$ cat src/rtl/abs_pkg.sv
// Shared definitions for the offset/abs pipeline: mode encoding and the
// signed saturation helper used by every lane.
package abs_pkg;

   typedef enum logic [1:0] {
      MODE_PASS = 2'd0,
      MODE_ABS  = 2'd1,
      MODE_HALF = 2'd2,
      MODE_NABS = 2'd3
   } mode_e;

   // Clip a sign-extended value into the signed range of a width-bit word.
   function automatic logic signed [31:0] sat_clip(input logic signed [31:0] value,
                                                   input int               width);
      logic signed [31:0] hi;
      logic signed [31:0] lo;
      hi = (32'sd1 <<< (width - 1)) - 32'sd1;
      lo = -hi - 32'sd1;
      if (value > hi) begin
         return hi;
      end else if (value < lo) begin
         return lo;
      end
      return value;
   endfunction

endpackage

$ cat src/rtl/abs_offset_lane.sv
// One channel of the pipeline: saturating offset add, mode shaping and sat flag.
// Peak-magnitude hold is built only when ABS_PEAK_HOLD_EN is defined.
module abs_offset_lane
   import abs_pkg::*;
#(
   parameter int DATA_WIDTH = 16
) (
   input  logic                         clk_i,
   input  logic                         rst_i,
   input  logic                         in_valid,
   input  logic                         mid_valid,
   input  logic signed [DATA_WIDTH-1:0] sample,
   input  logic signed [DATA_WIDTH-1:0] offset,
   input  mode_e                        mode,
   input  logic                         peak_clear,
   output logic signed [DATA_WIDTH-1:0] data,
   output logic                         sat,
   output logic        [DATA_WIDTH-1:0] peak
);

   localparam logic signed [DATA_WIDTH-1:0] MAX_VAL = {1'b0, {(DATA_WIDTH-1){1'b1}}};
   localparam logic signed [DATA_WIDTH-1:0] MIN_VAL = {1'b1, {(DATA_WIDTH-1){1'b0}}};

   logic signed [DATA_WIDTH:0]   sum_wide;
   logic signed [31:0]           sum_ext;
   logic signed [31:0]           sum_sat;
   logic                         clip;

   logic signed [DATA_WIDTH-1:0] s1_sum;
   logic                         s1_sat;
   mode_e                        s1_mode;

   logic                         is_min;
   logic signed [DATA_WIDTH-1:0] mag;
   logic signed [DATA_WIDTH-1:0] res;
   logic                         res_sat;

   assign sum_wide = {sample[DATA_WIDTH-1], sample} + {offset[DATA_WIDTH-1], offset};
   assign sum_ext  = {{(31-DATA_WIDTH){sum_wide[DATA_WIDTH]}}, sum_wide};
   assign sum_sat  = sat_clip(sum_ext, DATA_WIDTH);
   assign clip     = (sum_sat != sum_ext);

   // Mode travels with the sample so a mid-stream change only hits later samples.
   always_ff @(posedge clk_i) begin
      if (rst_i) begin
         s1_sum  <= '0;
         s1_sat  <= 1'b0;
         s1_mode <= MODE_PASS;
      end else if (in_valid) begin
         s1_sum  <= sum_sat[DATA_WIDTH-1:0];
         s1_sat  <= clip;
         s1_mode <= mode;
      end
   end

   // The most negative value has no positive twin, so its magnitude clamps.
   always_comb begin
      is_min  = (s1_sum == MIN_VAL);
      mag     = is_min ? MAX_VAL : (s1_sum[DATA_WIDTH-1] ? -s1_sum : s1_sum);
      res     = s1_sum;
      res_sat = s1_sat;
      case (s1_mode)
         MODE_PASS: res = s1_sum;
         MODE_ABS: begin
            res     = mag;
            res_sat = s1_sat | is_min;
         end
         MODE_HALF: res = s1_sum[DATA_WIDTH-1] ? '0 : s1_sum;
         MODE_NABS: res = is_min ? MIN_VAL : -mag;
         default:   res = s1_sum;
      endcase
   end

   always_ff @(posedge clk_i) begin
      if (rst_i) begin
         data <= '0;
         sat  <= 1'b0;
      end else if (mid_valid) begin
         data <= res;
         sat  <= res_sat;
      end
   end

`ifdef ABS_PEAK_HOLD_EN
   logic [DATA_WIDTH-1:0] res_mag;
   logic [DATA_WIDTH-1:0] peak_q;

   assign res_mag = (res == MIN_VAL) ? MAX_VAL : (res[DATA_WIDTH-1] ? -res : res);

   // Peak tracks the value landing on data; a clear on the same edge wins.
   always_ff @(posedge clk_i) begin
      if (rst_i || peak_clear) begin
         peak_q <= '0;
      end else if (mid_valid && (res_mag > peak_q)) begin
         peak_q <= res_mag;
      end
   end

   assign peak = peak_q;
`else
   logic unused_peak_clear;
   assign unused_peak_clear = peak_clear;
   assign peak              = '0;
`endif

endmodule

$ cat src/rtl/abs_offset_pipe.sv
// Two-stage offset/abs pipeline over NUM_CH parallel lanes; top holds the shared
// valid pipeline and GPIO decode. Optional peak hold: define ABS_PEAK_HOLD_EN.
module abs_offset_pipe
   import abs_pkg::*;
#(
   parameter int DATA_WIDTH = 16,
   parameter int NUM_CH     = 2
) (
   input  logic                           clk_i,
   input  logic                           rst_i,
   input  logic [31:0]                    gpio0_i,
   input  logic [31:0]                    gpio1_i,
   input  logic [NUM_CH*DATA_WIDTH-1:0]   adc_data_i,
   input  logic                           valid_i,
   output logic [NUM_CH*DATA_WIDTH-1:0]   data_o,
   output logic                           valid_o,
   output logic [NUM_CH-1:0]              sat_o,
   output logic [NUM_CH*DATA_WIDTH-1:0]   peak_o
);

   logic [DATA_WIDTH-1:0] offset;
   mode_e                 mode;
   logic                  peak_clear;
   logic                  valid_s1;
   logic                  valid_s2;
   logic                  unused_gpio;

   assign offset      = gpio0_i[DATA_WIDTH-1:0];
   assign mode        = mode_e'(gpio1_i[1:0]);
   assign peak_clear  = gpio1_i[2];
   assign unused_gpio = ^{gpio0_i[31:DATA_WIDTH], gpio1_i[31:3]};

   always_ff @(posedge clk_i) begin
      if (rst_i) begin
         valid_s1 <= 1'b0;
         valid_s2 <= 1'b0;
      end else begin
         valid_s1 <= valid_i;
         valid_s2 <= valid_s1;
      end
   end

   assign valid_o = valid_s2;

   for (genvar k = 0; k < NUM_CH; k++) begin : g_lane
      abs_offset_lane #(
         .DATA_WIDTH (DATA_WIDTH)
      ) u_lane (
         .clk_i      (clk_i),
         .rst_i      (rst_i),
         .in_valid   (valid_i),
         .mid_valid  (valid_s1),
         .sample     (adc_data_i[k*DATA_WIDTH +: DATA_WIDTH]),
         .offset     (offset),
         .mode       (mode),
         .peak_clear (peak_clear),
         .data       (data_o[k*DATA_WIDTH +: DATA_WIDTH]),
         .sat        (sat_o[k]),
         .peak       (peak_o[k*DATA_WIDTH +: DATA_WIDTH])
      );
   end

endmodule

$ cat config.mk
export PLATFORM = ihp-sg13g2
export DESIGN_NAME = abs_offset_pipe
export DESIGN_NICKNAME = d
export VERILOG_FILES = /design/src/rtl/abs_pkg.sv /design/src/rtl/abs_offset_lane.sv /design/src/rtl/abs_offset_pipe.sv
export SDC_FILE = /design/constraint.sdc
export NUM_CORES = 1
export LEC_CHECK = 0
export ABC_AREA = 0
export ABC_CLOCK_PERIOD_IN_PS = 3100
export BUFFER_PORTS_ARGS = -buffer_cell sg13g2_buf_2
export CAP_MARGIN = 5
export CORE_MARGIN = 35
export CORE_UTILIZATION = 25
export DETAILED_ROUTE_END_ITERATION = 12
export SLEW_MARGIN = 10
export SYNTH_ARGS = -nofsm -noshare
export SYNTH_HDL_FRONTEND = slang
export SYNTH_SLANG_ARGS = --single-unit
$ cat constraint.sdc
create_clock -name clk_i -period 3.1 [get_ports clk_i]
set_input_delay 0.31 -clock clk_i [delete_from_list [all_inputs] [get_ports clk_i]]
set_output_delay 0.31 -clock clk_i [all_outputs]
set_load 0.01 [all_outputs]
==> flow_summary.ini, run 1 <==
[floorplan]
core_area_um2 = 44500
die_y_um = 284
num_rows = 55
design.die.area_um2 = 80800
start_util_pct = 25.8
io_pins = 166
tap_cells = 0
die_x_um = 284

[route]
drc = 0
ant_nets = 0
dr.pass1.iters = 4
first_iter_violations = 341
viasPerCell = 5.84
num_vias = 6168
wirelength_um = 29200
avgRoutedWirePerCell_um = 27.6
metal2_length_um = 14500
wl_metal4_um = 591
metal3_length_um = 14000

[clock_tree]
cts.sinks = 72
cts_resized = 0
root_buffer = buf_8
clock_latency_ps = 300
htreeDepth = 4
postCtsSetupBuffers = 0
hold_buffers = 0
clockBufferDepth = 2
cts_tree = built
cts_made_buffers = 17
path_clk_slew_ps = 30

[status]
violations = fanout limit
run_status = finished with violations

[critical_path]
crit_end = g_lane[1].u_lane.data[10]
cp_data_required_time_ps = 3270
worst_ep_arrival_time_ps = 2600
critPathLaunchType = register
ff2ff_path_depth = 10
cp-end-kind = register
r2r-start = g_lane[1].u_lane.s1_sum[0]
worstSetupPathType = reg -> reg
rrSetupSlack_ps = 670
r2r-end = g_lane[1].u_lane.data[10]
startpoint = g_lane[1].u_lane.s1_sum[0]
critPathMaxFanout = 7

[synth]
ys_ff_latch = 72
ys_warn_count = 1
synth.avg_cell_area_um2 = 12.7
synth_top_area_share_pct = 30.8
ys_seq_area_share_pct = 30.8
yosysTopAreaCell = dfrbpq_1
yosys-top-cells-area = dfrbpq_1 31%, o21ai_1 10%, a21oi_1 6.6%
yosysMostFrequentCell = o21ai_1
netlist_instances = 904
ys_types = 36
netlist_top_cells_count = 132 x o21ai_1, 94 x nor2_1, 84 x a21oi_1
synthFlopType = dfrbpq_1
syn_area_um2 = 11500

[cells_and_area]
synthToLayoutAreaGrowth_pct = 13.6
fin_util_pct = 29.3
antenna_cells = 0
fin_cells = 1057
nNetsFinal = 1150
drive_above_1_share_pct = 11.3

[global_routing]
grt_pass1_vias = 6362
grt_first_pass_wirelength_um = 43300
grtUsageTotal_pct = 4.73
antenna_found_initial = 0
grt-ovfl-total = 0
grt_max_degree = 17

[timing]
final.period_utilization_pct = 78.3
fin_crit_ps = 2430
tightest_slew_ps = 498
slew_headroom_pct = 80.2
clock.fmax_mhz = 412
finalSetupViolCount = 0
drv_slew = 0
fin_worst_skew_ps = 7.46
finalHoldViolCount = 0
drv_fanout = 1
setup_tns_ps = 0
rsz0062_at_grt = false

[flow_run]
cap_violations = 0

[power_and_ir_drop]
powerDensity_nw_per_um2 = 232
ir_drop_v = 0.00279
p_total_mw = 3.02
leakage_nw = 2010

[placement]
gp_congestion = 0.510
place.port_buffers = 87
dp.cells = 1032
hpwl_um = 24700

[min_path]
hold_class = in -> reg
hold_depth = 2
==> sequential cells by signal, indices dropped and copies added, names as in the netlist <==
name                   cells
g_lane.u_lane.data        32
g_lane.u_lane.s1_mode      2
g_lane.u_lane.s1_sat       2
g_lane.u_lane.s1_sum      32
g_lane.u_lane.sat          2
valid_o                    1
valid_s1                   1
==> metal layers <==
metal,share of wire [%],up-vias,track usage (%)
Metal1,-,3325,-
Metal2,50,2710,10.9
Metal3,48,126,8.26
Metal4,2.0,7,0
Metal5,0.37,-,0
==> final cells by class <==
type	count	area [µm²]
inverters	34	185
fillers	3106	31500
clock buffers	17	749
multi-input cells	675	6550
clock inverters	8	43.5
flip-flops and latches	72	3530
tie cells	104	755
repair buffers	147	1220
==> cells in the final DEF, fill, tap and decap left out, types with 3 or more instances in the layout <==
cell      synthesis  final
xnor2_1          40     40
o21ai_1         132    132
nor2b_1           4      4
nand2_1          83     83
a22oi_1          25     25
tiehi             1     72
nand2b_1         24     24
nor4_1            7      7
or2_1            12     12
nor3_1           24     24
a221oi_1         26     26
buf_1            81     60
a21oi_2          11     11
buf_2            11     87
nand3b_1          3      3
buf_16            1     16
and3_1            6      6
tielo             1     32
nor2_1           94     94
and2_1           13     13
inv_1            34     42
nand3_1          29     29
xor2_1           14     14
dfrbpq_1         72     72
a21o_1           24     24
nand4_1          10     10
a21oi_1          84     84
==> report_power, final <==
group          switching (mW)  internal (mW)
sequential             0.0475           1.34
combinational           0.322          0.202
clock                   0.329          0.779
==> cells by family after synthesis <==
group           synth area share, %
flops                          30.8
simple gates                   23.1
compound gates                 26.8
other cells                   0.127
buf+inv                        12.0
xor+xnor                       6.83
mux                           0.316
==> per-stage QoR <==
step | instance area, µm² | hold WS (ps) | setup slack (ps)
3_3_place_gp | 12200 | 291 | 629
4_1_cts | 13000 | 152 | 766
3_5_place_dp | 12200 | 291 | 561
6_report | 13000 | 170 | 672
2_1_floorplan | 12200 | 299 | 1240
5_1_grt | 13000 | 153 | 435
==> worst min path at each step <==
stage | startpoint | to | slack, ps
finish | rst_i | g_lane[0].u_lane.s1_sum[6] | 170
global route | rst_i | g_lane[0].u_lane.s1_sum[6] | 150
CTS | rst_i | g_lane[0].u_lane.s1_sum[6] | 150
detailed placement | g_lane[0].u_lane.data[11] | g_lane[0].u_lane.data[11] | 290
global placement | g_lane[1].u_lane.data[10] | g_lane[1].u_lane.data[10] | 290
floorplan | g_lane[1].u_lane.sat | g_lane[1].u_lane.sat | 300
==> critical path: stages, from the launching register on <==
cell and delay [ps]:
dfrbpq_1 220, nor3_1 350, nand4_1 400, nand2b_1 270
nor3_1 380, buf_1 220, o21ai_1 100, o21ai_1 110
a221oi_1 100, o21ai_1 80, a21oi_1 80
No activity file was read; power rests on OpenSTA's default activity.
==> run 2: changes to the inputs <==
- ABC_AREA: 0 -> 1
- ABC_CLOCK_PERIOD_IN_PS: 3100 -> 2510
- clock period: 3.1 -> 2.51 ns (I/O delays scaled with it)
==> run 2 against run 1 <==
Against the previous run:
- the run still ends with fanout limit unresolved
- critical path type unchanged
- cell area decreased by 4.0%
- final cell count shrank 1.8%
- core utilization rose by 1.4 points
- synthesized cell count down 7.0%
==> flow_summary.ini, run 2 <==
[min_path]
hp-start = rst_i
hold_class = in -> reg

[critical_path]
cp-end-kind = register
crit_top_cell = nor2_2
slowest_stage = dfrbpq_1
cp_data_required_time_ps = 2680
worstSetupPathType = reg -> reg
critPathBufInv = 9
startpoint = g_lane[0].u_lane.s1_sum[1]
cp_slowest_stage_delay_ps = 220
r2r-start = g_lane[0].u_lane.s1_sum[1]
worst_ep_arrival_time_ps = 2480
critPathMaxFanout = 7
critPathLaunchType = register
cp_top_family = simple AND/OR/NAND/NOR gates

[clock_tree]
htreeDepth = 4
hold_buffers = 0
cts_tree = built
path_clk_slew_ps = 30
root_buffer = buf_8
cts_made_buffers = 17
clock_latency_ps = 300
clockBufferDepth = 2
cts.sinks = 72

[global_routing]
grtUsageTotal_pct = 4.58
grt_first_pass_wirelength_um = 39000
grt_max_degree = 17
grt_pass1_vias = 5776
antenna_found_initial = 0
grt-ovfl-total = 0

[cells_and_area]
layout_commonest_cell = nand2_1
drive_above_1_share_pct = 17.6
synthToLayoutAreaGrowth_pct = 20.5
antenna_cells = 0
final_area_um2 = 12500
reg_top3 = g_lane.u_lane.data: 32 flops, g_lane.u_lane.s1_sum: 32 flops
fin_cells = 1038
nNetsFinal = 1131
final_cell_mix = 177 x nand2_1, 89 x buf_2, 77 x a21oi_1, 76 x inv_1, 75 x o21ai_1

[power_and_ir_drop]
p_sw_uw = 820
p_int_mw = 2.85
power_frac_seq_pct = 46.6
leakage_nw = 1800
p_total_mw = 3.68
powerDensity_nw_per_um2 = 294
p_sw_share_pct = 22.3
combPwrFrac_pct = 16.3
clockPowerShare_pct = 37.1
ir_drop_v = 0.00720

[status]
violations = fanout limit
run_status = finished with violations

[timing]
tightest_slew_ps = 343
rsz0062_at_grt = true
drv_slew = 0
fin_worst_skew_ps = 4.35
finalSetupViolCount = 0
clock.fmax_mhz = 434
slew_headroom_pct = 86.3
fin_crit_ps = 2300
setup_tns_ps = 0
final.period_utilization_pct = 91.8
finalHoldViolCount = 0
drv_fanout = 1

[floorplan]
io_pins = 166
tap_cells = 0
start_util_pct = 25.5
num_rows = 53
core_area_um2 = 40800
die_y_um = 274
design.die.area_um2 = 75000
die_x_um = 274

[route]
wirelength_um = 26000
avgRoutedWirePerCell_um = 25.1
ant_nets = 0
drc = 0
viasPerCell = 5.39
first_iter_violations = 210
num_vias = 5593
dr.pass1.iters = 4

[synth]
ys_types = 29
synth_top_area_share_pct = 34.0
yosysTopAreaCell = dfrbpq_1
synth.avg_cell_area_um2 = 12.4
ys_warn_count = 1
ys_seq_area_share_pct = 34.0
ys_ff_latch = 72
yosys-top-cells-area = dfrbpq_1 34%, nand2_1 12%, a21oi_1 6.7%
yosysMostFrequentCell = nand2_1
syn_area_um2 = 10400
netlist_instances = 841
synthFlopType = dfrbpq_1
netlist_top_cells_count = 177 x nand2_1, 77 x a21oi_1, 75 x o21ai_1

[placement]
gp_congestion = 0.524
hpwl_um = 22200
dp.cells = 1008
place.port_buffers = 87
placed_area_um2 = 11700

[flow_run]
cap_violations = 0
[run 2: cell count changes in the layout (fill, tap and decap cells not counted), sizes merged, moves of 21 or more]
cell	change
nor3	-21
inv	+49
a22oi	-25
nand2	+121
o21ai	-57
a21o	-24
nor2	-26
[run 2: path summary, 6_finish.rpt]
| kind | endpoint | slack (ps) | depth (start not counted) |
|---|---|---|---|
| hold / removal | g_lane[0].u_lane.s1_sum[15] | 130 | 2 |
| setup reg to reg | g_lane[0].u_lane.data[2] | 210 | 26 |
| setup / recovery | g_lane[0].u_lane.data[2] | 210 | 26 |
| hold reg to reg | g_lane[1].u_lane.data[14] | 330 | 2 |
[run 2: cell families (layout without fill, tap and decap cells)]
logic type | Yosys count | in the layout | share of synthesized area [%]
xor+xnor | 54 | 54 | 7.54
compound gates | 188 | 188 | 18.3
other cells | 2 | 104 | 0.140
buf+inv | 155 | 250 | 10.6
flops | 72 | 72 | 34.0
simple gates | 370 | 370 | 29.5
[run 2: what timing repair did]
item,CTS,global route
resized for setup,0,2
endpoints found under the setup margin,0,8
endpoints found under the hold margin,0,0
setup buffers,0,5
[run 2: layout make-up]
class	instances	area, µm²
fill	2846	28300
multi-input combinational	612	5750
sequential	72	3530
timing repair buffer	142	1210
tie	104	755
clock buffer	17	749
inverter	83	483
clock inverter	8	43.5
[run 2: metal layers]
| metal | track usage, % | vias to the layer above | wire (µm) |
|---|---|---|---|
| Metal1 | - | 3046 | - |
| Metal2 | 11.3 | 2459 | 13900 |
| Metal3 | 7.36 | 84 | 11400 |
| Metal5 | 0 | - | 19 |
| Metal4 | 0 | 4 | 721 |
[run 2: per-stage QoR]
step / util, % / hold slack [ps] / worst slack (ps)
finish: 30.7 / 130 / 206
floorplan: - / 299 / 610
detailed placement: 28.6 / 317 / 170
global route: 30.7 / 116 / -5.25
global placement: 28.6 / 319 / 223
CTS: 30.6 / 106 / 144
[run 2: power groups by stage]
stage / registers (mW) / clock network (mW) / logic, mW
after CTS: 1.71 / 1.39 / 0.597
after global routing: 1.72 / 1.44 / 0.682
after floorplan: 1.71 / 0 / 0.440
after global placement: 1.72 / 0 / 0.585
final: 1.71 / 1.37 / 0.600
after detailed placement: 1.72 / 0 / 0.593
